## src/rtl/sar_pkg.sv

```systemverilog
// Shared definitions for the successive-approximation searcher: state encoding
// and the default search width.
package sar_pkg;

   localparam logic [1:0] SAR_IDLE   = 2'd0;
   localparam logic [1:0] SAR_SEARCH = 2'd1;
   localparam logic [1:0] SAR_DONE   = 2'd2;

   localparam int SAR_W_DEF = 4;

   typedef enum logic [1:0] {
      ST_IDLE   = SAR_IDLE,
      ST_SEARCH = SAR_SEARCH,
      ST_DONE   = SAR_DONE
   } sar_state_t;

endpackage

```

## src/rtl/sar_search.sv

```systemverilog
// Successive-approximation searcher driving the B side of an external A>B
// comparator; recovers A MSB-first in W cycles. Build option: SAR_RESTART_EN.
//
// state  | meaning
// IDLE   | waiting for start; guess/result hold last recovered value
// SEARCH | one bit resolved per cycle, idx counts down from W-1
// DONE   | single-cycle done pulse, result valid; always returns to IDLE
module sar_search
   import sar_pkg::*;
#(
   parameter int W = SAR_W_DEF
) (
   input  logic         clk,
   input  logic         reset,
   input  logic         start,
   input  logic         cmp_gt,
   output logic [W-1:0] guess,
   output logic         busy,
   output logic         done,
   output logic [W-1:0] result
);

   localparam int             IW      = (W > 1) ? $clog2(W) : 1;
   localparam logic [IW-1:0]  IDX_TOP = IW'(W - 1);
   localparam logic [W-1:0]   ONE     = W'(1);

   sar_state_t    state;
   logic [W-1:0]  r;
   logic [IW-1:0] idx;
   logic [W-1:0]  bit_sel;

   assign bit_sel = ONE << idx;

   always_ff @(posedge clk or posedge reset) begin
      if (reset) begin
         state <= ST_IDLE;
         r     <= '0;
         idx   <= IDX_TOP;
      end else begin
         case (state)
            ST_IDLE: begin
               if (start) begin
                  state <= ST_SEARCH;
                  r     <= '0;
                  idx   <= IDX_TOP;
               end
            end
            ST_SEARCH: begin
`ifdef SAR_RESTART_EN
               if (start) begin
                  r   <= '0;
                  idx <= IDX_TOP;
               end else
`endif
               begin
                  if (cmp_gt)
                     r <= r | bit_sel;
                  if (idx == '0)
                     state <= ST_DONE;
                  else
                     idx <= idx - IW'(1);
               end
            end
            ST_DONE: state <= ST_IDLE;
            default: state <= ST_IDLE;
         endcase
      end
   end

   // Trial value: resolved upper bits, current bit 0, all lower bits 1.
   assign guess  = (state == ST_SEARCH) ? (r | (bit_sel - ONE)) : r;
   assign busy   = (state == ST_SEARCH);
   assign done   = (state == ST_DONE);
   assign result = r;

endmodule

```

## config.mk

```make
export PLATFORM = asap7
export DESIGN_NAME = sar_search
export DESIGN_NICKNAME = d
export VERILOG_FILES = /design/src/rtl/sar_pkg.sv /design/src/rtl/sar_search.sv
export SDC_FILE = /design/constraint.sdc
export NUM_CORES = 1
export LEC_CHECK = 0
export BUFFER_PORTS_ARGS = -buffer_cell BUFx2_ASAP7_75t_R
export CELL_PAD_IN_SITES_DETAIL_PLACEMENT = 0
export CELL_PAD_IN_SITES_GLOBAL_PLACEMENT = 1
export CORE_AREA = 2 2 6.3 6.5
export CORNER = TC
export DETAILED_ROUTE_END_ITERATION = 8
export DIE_AREA = 0 0 8.3 8.5
export PLACE_DENSITY = 0.88
export SETUP_SLACK_MARGIN = 2.0
export SLEW_MARGIN = 0
export SYNTH_ARGS = -nofsm -noshare
export SYNTH_HDL_FRONTEND = slang
export SYNTH_SLANG_ARGS = --single-unit
```

## constraint.sdc

```tcl
# times in ps, capacitances in fF
create_clock -name clk -period 503 [get_ports clk]
set_clock_uncertainty 20 [all_clocks]
set_input_delay 100.6 -clock clk [delete_from_list [all_inputs] [get_ports clk]]
set_output_delay 100.6 -clock clk [all_outputs]
set_load 3 [all_outputs]
```

==> results of run 1 <==
-- routing by layer --
layer | up-vias | global-route usage | wire [um]
M1 | 195 | - | -
M4 | 9 | 0.0240 | 20
M5 | 0 | 0.0183 | 9
M3 | 20 | 0.0413 | 53
M7 | - | 0 | 0
M2 | 250 | 0.0470 | 45
M6 | 0 | 0 | 0
-- cell usage after synthesis (all sizes together) --
| cell | number | area, um^2 |
|---|---|---|
| OR2 | 2 | 0.175 |
| NOR2 | 1 | 0.0875 |
| AOI21 | 1 | 0.117 |
| BUF | 4 | 0.510 |
| DFFASRHQN | 8 | 3.03 |
| OR3 | 4 | 0.350 |
| OAI21 | 2 | 0.233 |
| AND3 | 1 | 0.0875 |
| AND2 | 2 | 0.175 |
| NAND2 | 5 | 0.612 |
| INV | 10 | 0.481 |
| TIEHI | 1 | 0.0437 |
| AOI22 | 3 | 0.437 |
| AO32 | 1 | 0.117 |
| OA21 | 1 | 0.102 |
| AO21 | 6 | 0.525 |
-- flip-flops by register name, summed over array words and instances, names as in the netlist --
signal	cells
result	4
state	2
idx	2
-- power by group --
part | switching, mW | leakage, nW | internal (mW) | total [mW]
sequential | 0.0185 | 1.31 | 0.0292 | 0.0477
combinational | 0.0366 | 3.99 | 0.0318 | 0.0685
clock | 0.00634 | 0.205 | 0.00610 | 0.0124
-- cells by family (layout without fill, tap and decap cells) --
| family | Yosys count | count (layout) | share of synthesized area |
|---|---|---|---|
| flip-flops | 8 | 8 | 0.428 |
| AO/OA/AOI/OAI | 14 | 14 | 0.216 |
| other | 1 | 8 | 0.00617 |
| AND/OR/NAND/NOR | 15 | 15 | 0.210 |
| buffers and inverters | 14 | 26 | 0.140 |
-- layout make-up --
| class | instances | area (um^2) |
|---|---|---|
| tap | 32 | 0.933 |
| inverter | 10 | 0.481 |
| tie | 8 | 0.350 |
| fill | 107 | 9.21 |
| timing repair buffer | 13 | 0.948 |
| multi-input combinational | 29 | 3.02 |
| sequential | 8 | 3.03 |
| clock buffer | 3 | 0.219 |
-- path summary, 6_finish.rpt --
| kind | from | end | depth (start not counted) |
|---|---|---|---|
| worst max-delay path | state[1] | guess[2] | 4 |
| worst min-delay path | result[3] | result[3] | 1 |
| worst max register to register | state[1] | result[2] | 3 |
| worst min register to register | result[3] | result[3] | 1 |
| max in group asynchronous | reset | idx[0] | 2 |
| min in group asynchronous | reset | state[1] | 2 |
-- stage by stage --
step / hold WS [ps] / utilization / instances / power, mW / setup WS, ps
after floorplan: 38.3 / - / 59 / 0.108 / 235
after global placement: 40.9 / 0.482 / 100 / 0.117 / 187
after detailed placement: 40.7 / 0.482 / 100 / 0.117 / 185
after CTS: 40.2 / 0.494 / 103 / 0.130 / 141
after global routing: 42.5 / 0.494 / 103 / 0.135 / 133
final: 40.2 / 0.494 / 103 / 0.129 / 143
==> impl_metrics.env, run 1 <==
export IMPL_grt_max_degree=11
export IMPL_netlist_area_um2=7.09
export IMPL_routed_wl_um=128
export IMPL_track_usage=0.0260
export IMPL_arrival_ps=240
export IMPL_ioPinCount=14
export IMPL_ctsHoldBuffers=0
export IMPL_reg2reg_slack_ps=293
export IMPL_hold_path_class="reg -> reg"
export IMPL_final_cell_mix="16 x BUFx2, 8 x INVx1, 8 x DFFASRHQNx1, 8 x TIEHIx1, 6 x AO21x1"
export IMPL_design_area_um2=8.98
export IMPL_die_h_um=8.50
export IMPL_ys_types=20
export IMPL_ys_seq_elements=8
export IMPL_post_cts_resize_count=0
export IMPL_drv_cap=0
export IMPL_cp_start_kind="register"
export IMPL_cts_buffers=3
export IMPL_leakage_nw=5.50
export IMPL_io_buffers=13
export IMPL_critPathBufInv=2
export IMPL_via_per_inst=4.60
export IMPL_clock_latency_ps=38
export IMPL_worstMarginPinSlew_ps=98.5
export IMPL_vias=474
export IMPL_syn_avg_cell_area_um2=0.136
export IMPL_drive_above_1_share=0.366
export IMPL_first_pass_iters=2
export IMPL_antennaDiodeCount=0
export IMPL_netlist_instances=52
export IMPL_grt_pass1_vias=492
export IMPL_slowest_delay_ps=98
export IMPL_fin_crit_ps=360
export IMPL_final_common_cell="BUFx2"
export IMPL_cp_end_kind="primary output"
export IMPL_setup_violations=0
export IMPL_die_width_um=8.30
export IMPL_root_buffer="BUFx2"
export IMPL_die_area_um2=70.6
export IMPL_clk_pin_slew_ps=15
export IMPL_grt_pass1_wl_um=221
export IMPL_rows=16
export IMPL_post_route_drc_count=0
export IMPL_ys_seq_area_frac=0.428
export IMPL_outcome="completed"
export IMPL_placed_area_um2=8.76
export IMPL_hold_viol_final=0
export IMPL_cp_top_family="flip-flops"
export IMPL_criticalPathCategory="reg -> out"
export IMPL_clkSinkCount=8
export IMPL_wl_per_cell_um=1.24
export IMPL_critPathSlowestCell="DFFASRHQNx1"
export IMPL_postCtsSetupRepairBufs=0
export IMPL_yosysWarningCount=1
export IMPL_cp_max_fo=10
export IMPL_core_area_um2=18.2
export IMPL_required_ps=382
export IMPL_peakVddDrop_v=0.00311
export IMPL_grt_setup_unrepaired="no"
export IMPL_crit_chain="INVx1 -> OR3x1 -> OAI21x1 -> BUFx2"
export IMPL_fin_nets=77
export IMPL_timing_final_crit_share=0.716
export IMPL_overflow=0
export IMPL_final_max_slew_viol_count=0
export IMPL_area_growth_synth_to_final_pct=26.7
export IMPL_power_density_nw_per_um2=14300
export IMPL_start_util=0.389
export IMPL_tns_ps=0
export IMPL_cts_tree="done"
export IMPL_timing_slew_headroom=0.692
export IMPL_fmax_mhz=2780
export IMPL_place_gp_congestion=0.504
export IMPL_dp_hpwl_um=103
export IMPL_dr_first_iter_drc_count=21
export IMPL_clockBufferDepth=2
export IMPL_ant_nets=0
export IMPL_cts_max_level=1
Power figures use the tool's default switching activity.
==> run 2, diff against run 1 <==
--- a/config.mk
+++ b/config.mk
@@ -8,11 +8,11 @@
 export BUFFER_PORTS_ARGS = -buffer_cell BUFx2_ASAP7_75t_R
 export CELL_PAD_IN_SITES_DETAIL_PLACEMENT = 0
 export CELL_PAD_IN_SITES_GLOBAL_PLACEMENT = 1
-export CORE_AREA = 2 2 6.3 6.5
+export CORE_AREA = 2 2 6.6 6.8
 export CORNER = TC
 export DETAILED_ROUTE_END_ITERATION = 8
-export DIE_AREA = 0 0 8.3 8.5
-export PLACE_DENSITY = 0.88
+export DIE_AREA = 0 0 8.6 8.8
+export PLACE_DENSITY = 0.82
 export SETUP_SLACK_MARGIN = 2.0
 export SLEW_MARGIN = 0
 export SYNTH_ARGS = -nofsm -noshare
==> constraint.sdc (replaced) <==
# times in ps, capacitances in fF
create_clock -name clk -period 319 [get_ports clk]
set_clock_uncertainty 20 [all_clocks]
set_input_delay 63.8 -clock clk [delete_from_list [all_inputs] [get_ports clk]]
set_output_delay 63.8 -clock clk [all_outputs]
set_load 3 [all_outputs]
==> impl_metrics.env, run 2 (synthesis results as in run 1) <==
export IMPL_outcome="completed"
export IMPL_io_buffers=13
export IMPL_fin_nets=79
export IMPL_post_route_drc_count=0
export IMPL_ioPinCount=14
export IMPL_combPwrFrac=0.572
export IMPL_fillers=116
export IMPL_ant_nets=0
export IMPL_final_max_slew_viol_count=0
export IMPL_cts_max_level=1
export IMPL_area_growth_synth_to_final_pct=30.0
export IMPL_postCtsSetupRepairBufs=0
export IMPL_r2r_cells=4
export IMPL_overflow=0
export IMPL_final_cell_mix="16 x BUFx2, 8 x INVx1, 8 x DFFASRHQNx1, 8 x TIEHIx1, 6 x AO21x1"
export IMPL_dp_hpwl_um=116
export IMPL_cts_tree="done"
export IMPL_routed_wl_um=146
export IMPL_ctsHoldBuffers=0
export IMPL_largest_reg_flops=4
export IMPL_worstMarginPinSlew_ps=76.6
export IMPL_fmax_mhz=3330
export IMPL_crit_chain="OR3x1 -> OAI21x1 -> BUFx2"
export IMPL_drv_cap=0
export IMPL_cp_start_kind="register"
export IMPL_core_area_um2=20.8
export IMPL_timing_final_crit_share=0.940
export IMPL_setup_violations=0
export IMPL_die_width_um=8.60
export IMPL_leakage_nw=5.77
export IMPL_clk_pin_slew_ps=16
export IMPL_hold_path_class="in -> async"
export IMPL_pwr_share_seq=0.332
export IMPL_fin_crit_ps=300
export IMPL_hold_viol_final=0
export IMPL_arrival_ps=216
export IMPL_grt_pass1_wl_um=236
export IMPL_root_buffer="BUFx2"
export IMPL_grt_pass1_vias=496
export IMPL_wl_m3_um=70
export IMPL_start_util=0.340
export IMPL_drive_above_1_share=0.384
export IMPL_post_cts_resize_count=0
export IMPL_power_switching_uw=99.5
export IMPL_critPathSlowestCell="DFFASRHQNx1"
export IMPL_switching_share=0.475
export IMPL_grt_max_degree=9
export IMPL_first_pass_iters=2
export IMPL_cts_buffers=3
export IMPL_rows=17
export IMPL_cp_end_kind="primary output"
export IMPL_final_common_cell="BUFx2"
export IMPL_cp_max_fo=7
export IMPL_die_h_um=8.80
export IMPL_required_ps=235
export IMPL_criticalPathCategory="reg -> out"
export IMPL_track_usage=0.0254
export IMPL_power_density_nw_per_um2=22700
export IMPL_antennaDiodeCount=0
export IMPL_die_area_um2=75.7
export IMPL_tns_ps=0
export IMPL_via_per_inst=4.64
export IMPL_wl_per_cell_um=1.36
export IMPL_wl_m2_um=51
export IMPL_timing_slew_headroom=0.761
export IMPL_clockBufferDepth=2
export IMPL_p_int_uw=110
export IMPL_dr_wl_m4_um=15
export IMPL_hold_ws_ps=18.8
export IMPL_peakVddDrop_v=0.00577
export IMPL_clkSinkCount=8
export IMPL_place_gp_congestion=0.493
export IMPL_vias=497
export IMPL_clock_latency_ps=38
export IMPL_grt_setup_unrepaired="no"
export IMPL_slowest_delay_ps=88
export IMPL_final_util=0.443
export IMPL_clkPwrFrac=0.095
export IMPL_dr_first_iter_drc_count=23
## run 2: path summary, 6_finish.rpt
check	slack, ps	end	from
hold reg to reg	40	result[3]	result[3]
setup reg to reg	104	result[3]	state[1]
hold / removal	19	result[2]	reset
setup / recovery	19	guess[2]	idx[1]
max in group asynchronous	216	idx[1]	reset
min in group clk	40	result[3]	result[3]
## run 2: stage by stage
stage / cells / total power, mW / worst slack (ps) / instance area (um^2)
finish: 107 / 0.209 / 19.1 / 9.21
global route: 107 / 0.219 / 12.5 / 9.21
CTS: 107 / 0.212 / 18.1 / 9.21
detailed placement: 104 / 0.192 / 61.0 / 9.00
global placement: 104 / 0.191 / 62.2 / 9.00
floorplan: 59 / 0.171 / 88.0 / 7.39
## run 2: power by group through the flow
stage	Clock (mW)	Combinational, mW	Sequential (mW)
after floorplan	0	0.112	0.0587
after global placement	0	0.120	0.0704
after detailed placement	0	0.121	0.0706
after CTS	0.0201	0.122	0.0701
after global routing	0.0212	0.126	0.0717
final	0.0200	0.120	0.0696
## run 2: final cells by class
type / count / area (um^2) / share of cell area
well taps: 34 / 0.991 / 0.108
repair buffers: 15 / 1.12 / 0.122
inverters: 10 / 0.481 / 0.0522
flip-flops and latches: 8 / 3.03 / 0.329
multi-input cells: 29 / 3.02 / 0.328
tie cells: 8 / 0.350 / 0.0380
clock buffers: 3 / 0.219 / 0.0237
## run 2: layer usage
metal  global-route usage  part of all wire  up-vias
M2                 0.0482              0.35      263
M7                      0                 0        -
M1                      -                 -      199
M4                 0.0174              0.10        9
M6                      0                 0        0
M5                 0.0126             0.055        0
M3                 0.0468              0.48       26
## run 2: critical path, delay by kind of cell (launching register included)
family                 cells  cell delay, ps
AOI/OAI and AO/OA          1              14
buffers and inverters      1              27
DFF                        1              88
and+or+nand+nor            1              47
==> run 3, diff against run 2 <==
--- a/config.mk
+++ b/config.mk
@@ -5,14 +5,15 @@
 export SDC_FILE = /design/constraint.sdc
 export NUM_CORES = 1
 export LEC_CHECK = 0
+export ABC_AREA = 1
 export BUFFER_PORTS_ARGS = -buffer_cell BUFx2_ASAP7_75t_R
 export CELL_PAD_IN_SITES_DETAIL_PLACEMENT = 0
 export CELL_PAD_IN_SITES_GLOBAL_PLACEMENT = 1
-export CORE_AREA = 2 2 6.6 6.8
+export CORE_AREA = 2 2 6.8 7
 export CORNER = TC
 export DETAILED_ROUTE_END_ITERATION = 8
-export DIE_AREA = 0 0 8.6 8.8
-export PLACE_DENSITY = 0.82
+export DIE_AREA = 0 0 8.8 9
+export PLACE_DENSITY = 0.84
 export SETUP_SLACK_MARGIN = 2.0
 export SLEW_MARGIN = 0
 export SYNTH_ARGS = -nofsm -noshare
==> impl_metrics.env, run 3 <==
export IMPL_hold_path_class="in -> async"
export IMPL_cts_max_level=1
export IMPL_netlist_area_um2=8.11
export IMPL_die_area_um2=79.2
export IMPL_finalWorstSetupSlack_ps=23.6
export IMPL_use_m2=0.0502
export IMPL_hold_ws_ps=17.9
export IMPL_post_synth_xor_area_fraction=0
export IMPL_power_density_nw_per_um2=22400
export IMPL_arrival_ps=212
export IMPL_final_max_slew_viol_count=0
export IMPL_gr_usage_m3=0.0529
export IMPL_synth_area_leaders="DFFASRHQNx1 37%, NAND2x1 11%, NAND3x1 7.9%, NAND3x2 7.2%, AOI21x1 7.2%"
export IMPL_ioPinCount=14
export IMPL_start_util=0.376
export IMPL_fin_cells=116
export IMPL_area_growth_synth_to_final_pct=30.6
export IMPL_synth_ff_type="DFFASRHQNx1"
export IMPL_timing_slew_headroom=0.764
export IMPL_vias=520
export IMPL_cts_tree="done"
export IMPL_via_per_inst=4.48
export IMPL_synthAdderAreaFrac=0
export IMPL_clk_pin_slew_ps=16
export IMPL_ctsHoldBuffers=0
export IMPL_yosysWarningCount=1
export IMPL_track_usage=0.0261
export IMPL_ant_nets=0
export IMPL_power_switching_uw=126
export IMPL_outcome="completed"
export IMPL_grt_busiest_layer="M3"
export IMPL_critPathMostFrequentCell="INVx3"
export IMPL_gr_usage_m4=0.0195
export IMPL_final_common_cell="BUFx2"
export IMPL_async_reset_ff_frac=1.00
export IMPL_required_ps=235
export IMPL_criticalPathCategory="reg -> out"
export IMPL_dp_hpwl_um=124
export IMPL_postCtsSetupRepairBufs=0
export IMPL_combPwrFrac=0.654
export IMPL_antennaDiodeCount=0
export IMPL_root_buffer="BUFx2"
export IMPL_fin_crit_ps=295
export IMPL_critPathSlowestCell="DFFASRHQNx1"
export IMPL_ys_types=17
export IMPL_synth_top_area_cell="DFFASRHQNx1"
export IMPL_core_area_um2=21.6
export IMPL_cp_end_kind="primary output"
export IMPL_clkPwrFrac=0.082
export IMPL_fin_nets=88
export IMPL_p_int_uw=111
export IMPL_final_util=0.491
export IMPL_grt_setup_unrepaired="no"
export IMPL_grt_pass1_vias=518
export IMPL_final_cell_mix="16 x BUFx2, 10 x INVx1, 10 x NAND2x1"
export IMPL_slowest_delay_ps=76
export IMPL_r2r_end="idx[0]"
export IMPL_drive_above_1_share=0.354
export IMPL_first_pass_iters=2
export IMPL_clkSinkCount=8
export IMPL_total_power_uw=238
export IMPL_design_area_um2=10.6
export IMPL_worstMarginPinSlew_ps=75.6
export IMPL_grt_max_degree=9
export IMPL_peakVddDrop_v=0.00599
export IMPL_r2r_start="state[0]"
export IMPL_drv_cap=0
export IMPL_cp_max_fo=4
export IMPL_placed_area_um2=10.4
export IMPL_ys_seq_area_frac=0.374
export IMPL_routed_wl_um=150
export IMPL_leakage_nw=6.37
export IMPL_clockBufferDepth=2
export IMPL_die_h_um=9
export IMPL_ys_top_cells_by_count="10 x INVx1, 10 x NAND2x1, 8 x DFFASRHQNx1"
export IMPL_synth_comb_area_leader="simple AND/OR/NAND/NOR gates"
export IMPL_dr_first_iter_drc_count=12
export IMPL_io_buffers=13
export IMPL_place_ws_ps=66.2
export IMPL_timing_final_crit_share=0.926
export IMPL_dpl_cell_count=113
export IMPL_grt_pass1_wl_um=247
export IMPL_fmax_mhz=3380
export IMPL_r2r_cells=6
export IMPL_rows=17
export IMPL_clock_latency_ps=38
export IMPL_syn_avg_cell_area_um2=0.137
export IMPL_post_route_drc_count=0
export IMPL_place_gp_congestion=0.510
export IMPL_tns_ps=0
export IMPL_wl_per_cell_um=1.29
export IMPL_post_cts_resize_count=0
export IMPL_ys_seq_elements=8
export IMPL_cp_start_kind="register"
export IMPL_synth_compound_area_frac=0.119
export IMPL_hold_viol_final=0
export IMPL_netlist_instances=59
export IMPL_crit_chain="INVx3 -> NAND2x2 -> INVx3 -> AO21x1 -> BUFx2"
export IMPL_synth_top_area_share=0.374
export IMPL_reg2reg_slack_ps=83
export IMPL_pwr_share_seq=0.264
export IMPL_cts_buffers=3
export IMPL_synthSimpleGateAreaFrac=0.403
export IMPL_die_width_um=8.80
export IMPL_switching_share=0.531
export IMPL_largest_reg_flops=4
export IMPL_overflow=0
export IMPL_setup_violations=0
## run 3: changes by cell type after synthesis, sizes merged, moves of 2 or more
cell / delta
AOI22: -3
NAND2: +8
NAND3: +6
INV: +3
OR2: -2
OR3: -4
BUF: -2
AOI21: +4
NOR2: +5
AO21: -3
## run 3: worst max-delay path: cells and delay by family (launching register included)
family | cells | cell delay [ps]
DFF | 1 | 76
AOI/OAI and AO/OA | 1 | 22
buffers and inverters | 3 | 57
and+or+nand+nor | 1 | 17
## run 3: logic make-up (layout without fill, tap and decap cells)
| family | after synthesis | after routing |
|---|---|---|
| and+or+nand+nor | 26 | 26 |
| buffers and inverters | 15 | 31 |
| AOI/OAI and AO/OA | 9 | 9 |
| DFF | 8 | 8 |
| other | 1 | 8 |
## run 3: per-layer routing
metal  wire length (um)  up-vias
M1                    -      212
M2                   59      271
M3                   72       25
M4                   15       12
M5                    3        0
M6                    0        0
M7                    0        -
## run 3: power groups by stage
stage	Combinational, mW	Clock, mW	Sequential, mW
finish	0.155	0.0196	0.0626
global route	0.164	0.0212	0.0636
CTS	0.158	0.0202	0.0628
detailed placement	0.157	0	0.0633
global placement	0.156	0	0.0630
floorplan	0.127	0	0.0598
## run 3: final cells by class
class / count / area, um^2
Clock buffer: 3 / 0.219
Multi-Input combinational cell: 35 / 4.23
Sequential cell: 8 / 3.03
Inverter: 13 / 0.642
Timing Repair Buffer: 15 / 1.12
Tie cell: 8 / 0.350
Fill cell: 123 / 11.0
Tap cell: 34 / 0.991
## run 3: worst max path at each step
stage | to | from | depth (start not counted)
global route | guess[1] | state[0] | 5
global placement | guess[0] | state[0] | 5
finish | guess[1] | state[0] | 5
CTS | guess[1] | state[0] | 5
floorplan | guess[0] | state[1] | 3
detailed placement | guess[1] | state[0] | 5
